`src/rtl/spi_reg_master.sv`:
```
// rtl/spi_reg_master.sv - SPI mode-0 initiator issuing 16-bit register frames
// Frame: {rw, addr zero-extended to 7 bits, wdata or zeros on read}, MSB first.
module spi_reg_master #(
   parameter int CLK_DIV  = 4,
   parameter int ADDR_W   = 2,
   parameter int CS_SETUP = 2,
   parameter int CS_HOLD  = 2,
   parameter int CS_GAP   = 2
) (
   input  logic              clk,
   input  logic              rst,
   input  logic              start,
   input  logic              rw,
   input  logic [ADDR_W-1:0] addr,
   input  logic [7:0]        wdata,
   output logic              busy,
   output logic              done,
   output logic [7:0]        rdata,
   output logic              sclk,
   output logic              mosi,
   input  logic              miso,
   output logic              cs
);

   localparam int MAX_SU  = (CLK_DIV > CS_SETUP) ? CLK_DIV : CS_SETUP;
   localparam int MAX_HG  = (CS_HOLD > CS_GAP) ? CS_HOLD : CS_GAP;
   localparam int MAX_CNT = (MAX_SU > MAX_HG) ? MAX_SU : MAX_HG;
   localparam int CNT_W   = (MAX_CNT > 1) ? $clog2(MAX_CNT) : 1;

   localparam logic [CNT_W-1:0] DIV_LAST   = CNT_W'(CLK_DIV - 1);
   localparam logic [CNT_W-1:0] SETUP_LAST = CNT_W'(CS_SETUP - 1);
   localparam logic [CNT_W-1:0] HOLD_LAST  = CNT_W'(CS_HOLD - 1);
   localparam logic [CNT_W-1:0] GAP_LAST   = CNT_W'(CS_GAP - 1);

   typedef enum logic [2:0] {
      IDLE,
      SETUP,
      SHIFT,
      HOLD,
      GAP
   } state_t;

   state_t           state, state_n;
   logic [CNT_W-1:0] cnt, cnt_n;
   logic [3:0]       bit_cnt, bit_cnt_n;
   logic [14:0]      shreg, shreg_n;
   logic [7:0]       rx, rx_n;
   logic             rw_q, rw_n;
   logic [7:0]       rdata_n;
   logic             done_n, sclk_n, cs_n, mosi_n;
   logic [15:0]      frame;

   assign frame = {rw, 7'(addr), rw ? wdata : 8'h00};
   assign busy  = (state != IDLE);

   always_ff @(posedge clk) begin
      if (rst) begin
         state   <= IDLE;
         cnt     <= '0;
         bit_cnt <= '0;
         shreg   <= '0;
         rx      <= '0;
         rw_q    <= 1'b0;
         rdata   <= 8'h00;
         done    <= 1'b0;
         sclk    <= 1'b0;
         cs      <= 1'b1;
         mosi    <= 1'b0;
      end else begin
         state   <= state_n;
         cnt     <= cnt_n;
         bit_cnt <= bit_cnt_n;
         shreg   <= shreg_n;
         rx      <= rx_n;
         rw_q    <= rw_n;
         rdata   <= rdata_n;
         done    <= done_n;
         sclk    <= sclk_n;
         cs      <= cs_n;
         mosi    <= mosi_n;
      end
   end

   // Pins are registered: next values are computed here so sclk/cs/mosi never glitch.
   always_comb begin
      state_n   = state;
      cnt_n     = cnt;
      bit_cnt_n = bit_cnt;
      shreg_n   = shreg;
      rx_n      = rx;
      rw_n      = rw_q;
      rdata_n   = rdata;
      done_n    = 1'b0;
      sclk_n    = sclk;
      cs_n      = cs;
      mosi_n    = mosi;
      case (state)
         IDLE: begin
            if (start) begin
               shreg_n   = frame[14:0];
               mosi_n    = frame[15];
               rw_n      = rw;
               cnt_n     = '0;
               bit_cnt_n = '0;
               rx_n      = '0;
               cs_n      = 1'b0;
               sclk_n    = 1'b0;
               state_n   = SETUP;
            end
         end
         SETUP: begin
            if (cnt == SETUP_LAST) begin
               cnt_n   = '0;
               state_n = SHIFT;
            end else begin
               cnt_n = cnt + 1'b1;
            end
         end
         SHIFT: begin
            if (cnt != DIV_LAST) begin
               cnt_n = cnt + 1'b1;
            end else if (!sclk) begin
               cnt_n  = '0;
               sclk_n = 1'b1;
            end else begin
               // Last high-phase cycle: sample miso, drop sclk and present the next bit.
               cnt_n  = '0;
               sclk_n = 1'b0;
               if (bit_cnt[3]) begin
                  rx_n = {rx[6:0], miso};
               end
               if (bit_cnt == 4'd15) begin
                  mosi_n  = 1'b0;
                  state_n = HOLD;
               end else begin
                  bit_cnt_n = bit_cnt + 4'd1;
                  mosi_n    = shreg[14];
                  shreg_n   = {shreg[13:0], 1'b0};
               end
            end
         end
         HOLD: begin
            if (cnt == HOLD_LAST) begin
               cnt_n   = '0;
               cs_n    = 1'b1;
               state_n = GAP;
            end else begin
               cnt_n = cnt + 1'b1;
            end
         end
         GAP: begin
            if (cnt == GAP_LAST) begin
               cnt_n   = '0;
               done_n  = 1'b1;
               state_n = IDLE;
               if (!rw_q) begin
                  rdata_n = rx;
               end
            end else begin
               cnt_n = cnt + 1'b1;
            end
         end
         default: begin
            state_n = IDLE;
            cs_n    = 1'b1;
            sclk_n  = 1'b0;
            mosi_n  = 1'b0;
         end
      endcase
   end

endmodule
```
`config.mk`:
```
export PLATFORM = ihp-sg13g2
export DESIGN_NAME = spi_reg_master
export DESIGN_NICKNAME = d
export VERILOG_FILES = /design/src/rtl/spi_reg_master.sv
export SDC_FILE = /design/constraint.sdc
export NUM_CORES = 1
export LEC_CHECK = 0
export BUFFER_PORTS_ARGS = -buffer_cell sg13g2_buf_2
export CAP_MARGIN = 10
export CORE_ASPECT_RATIO = 1.4
export CORE_MARGIN = 17
export CORE_UTILIZATION = 55
export DETAILED_ROUTE_END_ITERATION = 7
export PLACE_DENSITY = 0.78
export SLEW_MARGIN = 20
export SYNTH_ARGS = -nofsm -noshare
export SYNTH_HDL_FRONTEND = slang
export SYNTH_SLANG_ARGS = --single-unit
```
`constraint.sdc`:
```
create_clock -name clk -period 1.5 [get_ports clk]
set_clock_uncertainty 0.05 [all_clocks]
set_input_delay 0.075 -clock clk [delete_from_list [all_inputs] [get_ports clk]]
set_output_delay 0.075 -clock clk [all_outputs]
set_load 0.05 [all_outputs]
```
==> results.json, run 1 <==
{
  "clk_path_buf_depth": 2,
  "vias": 2057,
  "antenna_left": 0,
  "clock_tree.root_cell": "buf_4",
  "clock_latency_ns": 0.23,
  "critPathLaunchType": "flop",
  "finalSetupViolCount": 0,
  "avgSynthCellArea_um2": 16.3,
  "power.leakage_nw": 175,
  "ys_ff_latch": 45,
  "dpl.cell_count": 347,
  "min_period_over_period": 0.933,
  "antenna_found_initial": 0,
  "grt_overflow": 0,
  "max_cap_violations": 0,
  "yosys.area_share.simple": 0.256,
  "fin_hold_ws_ns": 0.0714,
  "area_delta_synth_final_pct": 17.7,
  "synth.area.top_cells": "dfrbpq_1, a21oi_1, mux2_1, nor2b_1, nand3_1",
  "grt_pass1_wl_um": 12300,
  "synth-compound-area-share": 0.127,
  "regArea_mm2": 0.00220,
  "finalPower_mw": 2.43,
  "yosys_warnings": 1,
  "cp.arrival_ns": 1.46,
  "endpoint": "shreg[1]",
  "fin_nets": 376,
  "end_kind": "flop",
  "r2r-end": "shreg[1]",
  "setup_slack_ns": 0.101,
  "crit_required_ns": 1.57,
  "grt_setup_unrepaired": "false",
  "rrSetupSlack_ns": 0.10,
  "drv_fanout": 0,
  "num_rows": 27,
  "fmax_mhz": 715,
  "synth_common_cells": "dfrbpq_1, a21oi_1, nor2b_1",
  "place_ws_ns": 0.104,
  "fin_tns_setup_ns": 0,
  "peakVddDrop_uv": 4690,
  "drt_wl_total_um": 7520,
  "critPathKind": "reg2reg",
  "syn_area_mm2": 0.00441,
  "nWellTaps": 0,
  "synthCells": 270,
  "worstMarginPinSlew_ns": 0.279,
  "antenna_cells": 0,
  "avgRoutedWirePerCell_um": 20.8,
  "postCtsResizedCells": 0,
  "hold_viol": 0,
  "drt_iter0_markers": 184,
  "yosysTopAreaCellShare": 0.500,
  "reg2reg_from": "state[1]",
  "layout.cells.non_filler": 362,
  "path_clk_slew_ns": 0.05,
  "drv_slew": 0,
  "cts_tree": "built",
  "synth_cell_types": 26,
  "outcome": "complete, no violations",
  "ys_seq_area_frac": 0.500,
  "reg2reg_depth": 6,
  "num_io_pins": 28,
  "synth_ff_type": "dfrbpq_1",
  "synth_xor_area_frac": 0.00658,
  "yosysTopAreaCell": "dfrbpq_1",
  "numCtsBuffers": 9,
  "firstDrtPassIters": 4,
  "htreeDepth": 3,
  "drt-vias-per-instance": 5.68,
  "grt_pass1_vias": 2047,
  "core_mm2": 0.00769,
  "die_h_um": 140,
  "grt_max_degree": 9,
  "drive_gt1_frac": 0.116,
  "die_w_um": 110,
  "dp.final_hpwl_um": 5920,
  "slew_headroom": 0.889,
  "powerDensity_mw_per_mm2": 467,
  "clock_sinks": 45,
  "drc_errors": 0,
  "start_util": 0.573,
  "setup.worst_path.start": "state[1]",
  "fill_cells": 400,
  "yosysMostFrequentCell": "dfrbpq_1",
  "grt_usage": 0.0717,
  "multi_input_area_mm2": 0.00201,
  "hold_path_class": "in2reg",
  "synth_mux_area_frac": 0.0658,
  "port-buffer-count": 27,
  "cp_max_fo": 8,
  "period_needed_ns": 1.40,
  "gp_congestion": 0.470,
  "die_area_mm2": 0.0154,
  "synth_comb_area_leader": "simple AND/OR/NAND/NOR gates"
}
-- critical path, stage by stage, from the launching register on --
cell and delay [ns]:
dfrbpq_1 0.22, buf_1 0.15, nor2b_1 0.18, o21ai_1 0.21, buf_1 0.19, nor4_1 0.21
nor3_1 0.06
-- report_power, final --
| group | total [mW] | internal, mW | switching [mW] |
|---|---|---|---|
| clock | 0.486 | 0.226 | 0.260 |
| sequential | 1.69 | 1.67 | 0.0173 |
| combinational | 0.255 | 0.103 | 0.152 |
-- how the worst min path moves through the flow --
stage,from,end,slack [ns],cells after the start
floorplan,miso,rx[0],0.14,2
global placement,miso,rx[0],0.21,3
detailed placement,miso,rx[0],0.22,3
CTS,wdata[0],shreg[0],0.07,4
global route,wdata[0],shreg[0],0.05,4
finish,wdata[0],shreg[0],0.07,4
-- placed cells by master, fill, tap and decap left out, types with 5 or more instances in the layout --
cell,n
o21ai_1,11
dfrbpq_1,45
buf_2,30
inv_1,7
nand3_1,16
nand2_1,15
mux2_1,16
a22oi_1,5
nand2b_1,15
buf_4,9
and2_1,7
buf_1,27
nor3_1,12
and3_1,8
a21oi_1,37
nor4_1,11
nor2b_1,22
nor2_1,8
tiehi,45
-- flip-flops by register name, summed over array words and instances, names as in the netlist, 2 cells and up --
signal and flops:
state 3, rdata 8, rx 8, cnt 2, shreg 15, bit_cnt 4
-- cell families (layout without fill, tap and decap cells) --
group | after synthesis | in the layout
DFF | 45 | 45
muxes | 16 | 16
xor gates and xnor gates | 2 | 2
buffers and inverters | 26 | 74
AOI/OAI and AO/OA | 58 | 58
other | 1 | 45
and+or+nand+nor | 122 | 122
-- metrics by stage --
step / utilization / area, um^2
3_5_place_dp: 0.652 / 5010
4_1_cts: 0.673 / 5170
2_1_floorplan: - / 4730
5_1_grt: 0.675 / 5190
6_report: 0.675 / 5190
3_3_place_gp: 0.652 / 5010
-- what timing repair did --
action	CTS	global route
hold endpoints to repair	1	0
setup endpoints to repair	0	5
setup buffers	0	2
hold buffers	1	0
-- routing by layer --
metal	wire length, um	GRT usage	vias up
Metal4	241	0	2
Metal5	9	0	-
Metal3	2790	0.0925	51
Metal1	-	-	1121
Metal2	4480	0.211	883
-- final cells by class --
type,instances,area share
clock buffers,9,0.0252
clock inverters,3,0.00315
inverters,4,0.00419
multi-input cells,198,0.387
flip-flops and latches,45,0.425
tie cells,45,0.0629
repair buffers,58,0.0933
Note: power is estimated with default switching activity, not from simulation.
==> run 2, diff against run 1 <==
- CORE_UTILIZATION: 55 -> 58
- PLACE_DENSITY: 0.78 -> 0.82
==> results.json, run 2 (synthesis results as in run 1) <==
{
  "reg_top3": "shreg x15, rdata x8, rx x8",
  "clock_latency_ns": 0.23,
  "die_h_um": 137,
  "end_kind": "flop",
  "critPathKind": "reg2reg",
  "power.leakage_nw": 137,
  "setup_slack_ns": 0.141,
  "die_area_mm2": 0.0148,
  "grt_overflow": 0,
  "peakVddDrop_uv": 5330,
  "avgRoutedWirePerCell_um": 20.9,
  "core_mm2": 0.00717,
  "port-buffer-count": 27,
  "start_util": 0.615,
  "grt_max_degree": 9,
  "worstMarginPinSlew_ns": 0.449,
  "grt_usage": 0.0749,
  "largest_register_ffs": 15,
  "min_period_over_period": 0.906,
  "finalSetupViolCount": 0,
  "nWellTaps": 0,
  "clock_sinks": 45,
  "vias": 2135,
  "grt_pass1_wl_um": 12300,
  "grt_pass1_vias": 2041,
  "htreeDepth": 3,
  "hold_viol": 0,
  "finalPower_mw": 2.44,
  "grt_setup_unrepaired": "false",
  "max_cap_violations": 0,
  "fmax_mhz": 736,
  "critPathLaunchType": "flop",
  "antenna_cells": 0,
  "drv_slew": 0,
  "cp_max_fo": 8,
  "fin_hold_ws_ns": 0.0775,
  "hold_path_class": "in2reg",
  "powerDensity_mw_per_mm2": 462,
  "numCtsBuffers": 9,
  "drc_errors": 0,
  "slew_headroom": 0.821,
  "gp_congestion": 0.470,
  "area_delta_synth_final_pct": 19.7,
  "fin_tns_setup_ns": 0,
  "die_w_um": 108,
  "cts_tree": "built",
  "num_rows": 26,
  "place_ws_ns": 0.158,
  "dp.final_hpwl_um": 5910,
  "num_io_pins": 28,
  "path_clk_slew_ns": 0.05,
  "dpl.cell_count": 354,
  "cp.arrival_ns": 1.42,
  "drv_fanout": 0,
  "drive_gt1_frac": 0.114,
  "antenna_left": 0,
  "firstDrtPassIters": 4,
  "layout.cells.non_filler": 369,
  "drt_iter0_markers": 150,
  "regMostFlops": "shreg",
  "clock_tree.root_cell": "buf_4",
  "period_needed_ns": 1.36,
  "drt-vias-per-instance": 5.79,
  "clk_path_buf_depth": 2,
  "fin_nets": 383,
  "mostFrequentLayoutCells": "dfrbpq_1, tiehi, a21oi_1, buf_1, buf_2",
  "crit_required_ns": 1.56,
  "drt_wl_total_um": 7700,
  "antenna_found_initial": 0,
  "outcome": "complete, no violations",
  "postCtsResizedCells": 0
}
==> run 2: changes by cell type in the layout (fill, tap and decap cells not counted) <==
cell and delta:
buf_1 +6, buf_2 -2, buf_8 +2, dlygate4sd3_1 +1
==> run 2: layout make-up <==
cell class | count | area [um^2]
clock buffer | 9 | 131
clock inverter | 3 | 16.3
fill | 367 | 1890
inverter | 4 | 21.8
multi-input combinational | 198 | 2010
sequential | 45 | 2200
tie | 45 | 327
timing repair buffer | 65 | 573
==> run 2: final timing paths <==
kind | from | end | slack (ns) | cells past startpoint
worst max-delay path | state[1] | shreg[7] | 0.14 | 6
worst min-delay path | wdata[0] | shreg[0] | 0.08 | 4
worst max register to register | state[1] | shreg[7] | 0.14 | 6
worst min register to register | shreg[1] | shreg[1] | 0.25 | 2
==> run 2: per-stage QoR <==
stage	util	cell area (um^2)
finish	0.736	5280
global route	0.736	5280
CTS	0.735	5270
detailed placement	0.710	5090
global placement	0.710	5090
floorplan	-	4730
==> run 2: what timing repair did <==
item,in CTS,in global routing
endpoints found under the hold margin,2,0
hold buffers,2,0
endpoints found under the setup margin,0,1
setup buffers,0,1
==> run 2: layer usage <==
metal   vias to the layer above  wire (um)  global-route usage
Metal5                        -          0                   0
Metal4                        0        318                   0
Metal3                       65       2950              0.0973
Metal2                      933       4430               0.212
Metal1                     1137          -                   -
==> run 2: power breakdown <==
part           internal, mW  switching (mW)
Sequential             1.67          0.0146
Combinational         0.113           0.162
Clock                 0.226           0.256
Total                  2.01           0.432
==> run 2: worst max-delay path, cell delays in order (launching register included) <==
cell	delay, ns
dfrbpq_1	0.20
buf_1	0.14
nor2b_1	0.18
o21ai_1	0.19
buf_1	0.19
nor4_1	0.21
nor3_1	0.07
==> run 3, diff against run 2 <==
- CAP_MARGIN: 10 -> default
- HOLD_SLACK_MARGIN: default -> 0.02
- clock period: 1.5 -> 1.3 ns (I/O delays scaled with it)
==> results.json, run 3 (synthesis results as in run 1) <==
{
  "grt_max_degree": 9,
  "hold_viol": 0,
  "fmax_mhz": 845,
  "drt_wl_total_um": 7630,
  "die_area_mm2": 0.0148,
  "reg2reg_from": "state[2]",
  "dpl.cell_count": 359,
  "finalPower_mw": 2.82,
  "min_period_over_period": 0.910,
  "critPathKind": "reg2reg",
  "gp_congestion": 0.464,
  "layout.cells.non_filler": 377,
  "crit_required_ns": 1.35,
  "antenna_cells": 0,
  "powerDensity_mw_per_mm2": 530,
  "slew_headroom": 0.900,
  "mostFrequentLayoutCells": "tiehi, dfrbpq_1, buf_1, a21oi_1, buf_2",
  "nWellTaps": 0,
  "placed_area_mm2": 0.00510,
  "grt_pass1_vias": 2070,
  "max_cap_violations": 0,
  "grt_setup_unrepaired": "false",
  "antenna_left": 0,
  "final_common_cell": "tiehi",
  "r2r-end": "rx[0]",
  "num_rows": 26,
  "reg_top3": "shreg x15, rdata x8, rx x8",
  "drv_slew": 0,
  "rrSetupSlack_ns": 0.12,
  "power.leakage_nw": 139,
  "cts_tree": "built",
  "reg2reg_depth": 6,
  "drive_gt1_frac": 0.125,
  "finish.utilization": 0.742,
  "endpoint": "rx[0]",
  "drt_iter0_markers": 133,
  "clock_tree.root_cell": "buf_4",
  "fin_hold_ws_ns": 0.0541,
  "largest_register_ffs": 15,
  "path_cells": "or2_2, a221oi_1, buf_2, buf_1, nand3_1, a21oi_1",
  "place_ws_ns": 0.0494,
  "clk_path_buf_depth": 2,
  "die_w_um": 108,
  "end_kind": "flop",
  "critPathLaunchType": "flop",
  "setup_slack_ns": 0.117,
  "regMostFlops": "shreg",
  "area_delta_synth_final_pct": 20.6,
  "fin_nets": 391,
  "core_mm2": 0.00717,
  "firstDrtPassIters": 4,
  "vias": 2182,
  "numCtsBuffers": 9,
  "die_h_um": 137,
  "clock_latency_ns": 0.22,
  "period_needed_ns": 1.18,
  "fin_tns_setup_ns": 0,
  "drc_errors": 0,
  "grt_pass1_wl_um": 12300,
  "grt_usage": 0.0739,
  "path_buf_inv": 2,
  "crit_family": "simple AND/OR/NAND/NOR gates",
  "path_clk_slew_ns": 0.05,
  "start_util": 0.615,
  "outcome": "complete, no violations",
  "final_area_mm2": 0.00532,
  "num_io_pins": 28,
  "cp.arrival_ns": 1.23,
  "crit_slowest_cell": "dfrbpq_1",
  "drv_fanout": 0,
  "peakVddDrop_uv": 4120,
  "htreeDepth": 3,
  "grt_overflow": 0,
  "setup.worst_path.start": "state[2]",
  "slowest_delay_ns": 0.23,
  "worstMarginPinSlew_ns": 0.250,
  "finalSetupViolCount": 0,
  "cp_max_fo": 8,
  "dp.final_hpwl_um": 5890,
  "hold_path_class": "in2reg",
  "cp.depth": 6,
  "avgRoutedWirePerCell_um": 20.2,
  "clock_sinks": 45,
  "antenna_found_initial": 0,
  "port-buffer-count": 27,
  "drt-vias-per-instance": 5.79
}
run 3: how the worst min path moves through the flow:
stage | start | to | slack [ns] | cells after the start
finish | wdata[0] | shreg[0] | 0.05 | 4
global route | wdata[0] | shreg[0] | 0.05 | 4
CTS | wdata[0] | shreg[0] | 0.05 | 4
detailed placement | miso | rx[0] | 0.20 | 3
global placement | miso | rx[0] | 0.20 | 3
floorplan | miso | rx[0] | 0.13 | 2
run 3: timing repair:
action / CTS / global route
endpoints found under the hold margin: 2 / 0
resized for setup: 0 / 6
setup endpoints to repair: 0 / 16
hold buffers: 2 / 0
setup buffers: 0 / 4
run 3: area by class of cell:
cell class                      instances  area (um^2)
Inverter                                4         21.8
Tie cell                               45          327
Fill cell                             346         1850
Clock buffer                            9          131
Multi-Input combinational cell        198         2010
Clock inverter                          3         16.3
Sequential cell                        45         2210
Timing Repair Buffer                   73          604
run 3: power breakdown:
group / switching, mW / total, mW / internal (mW)
sequential: 0.0211 / 1.95 / 1.93
clock: 0.301 / 0.563 / 0.262
combinational: 0.179 / 0.308 / 0.128
run 3: routing by layer:
| layer | wire length, um | global-route usage |
|---|---|---|
| Metal3 | 2970 | 0.106 |
| Metal5 | 0 | 0 |
| Metal4 | 371 | 0 |
| Metal2 | 4280 | 0.197 |
run 3: tightest hold or removal path, delay by kind of cell:
family	cells	cell delay (ns)
buffers and inverters	1	0.06
and+or+nand+nor	2	0.12
AOI/OAI and AO/OA	1	0.06
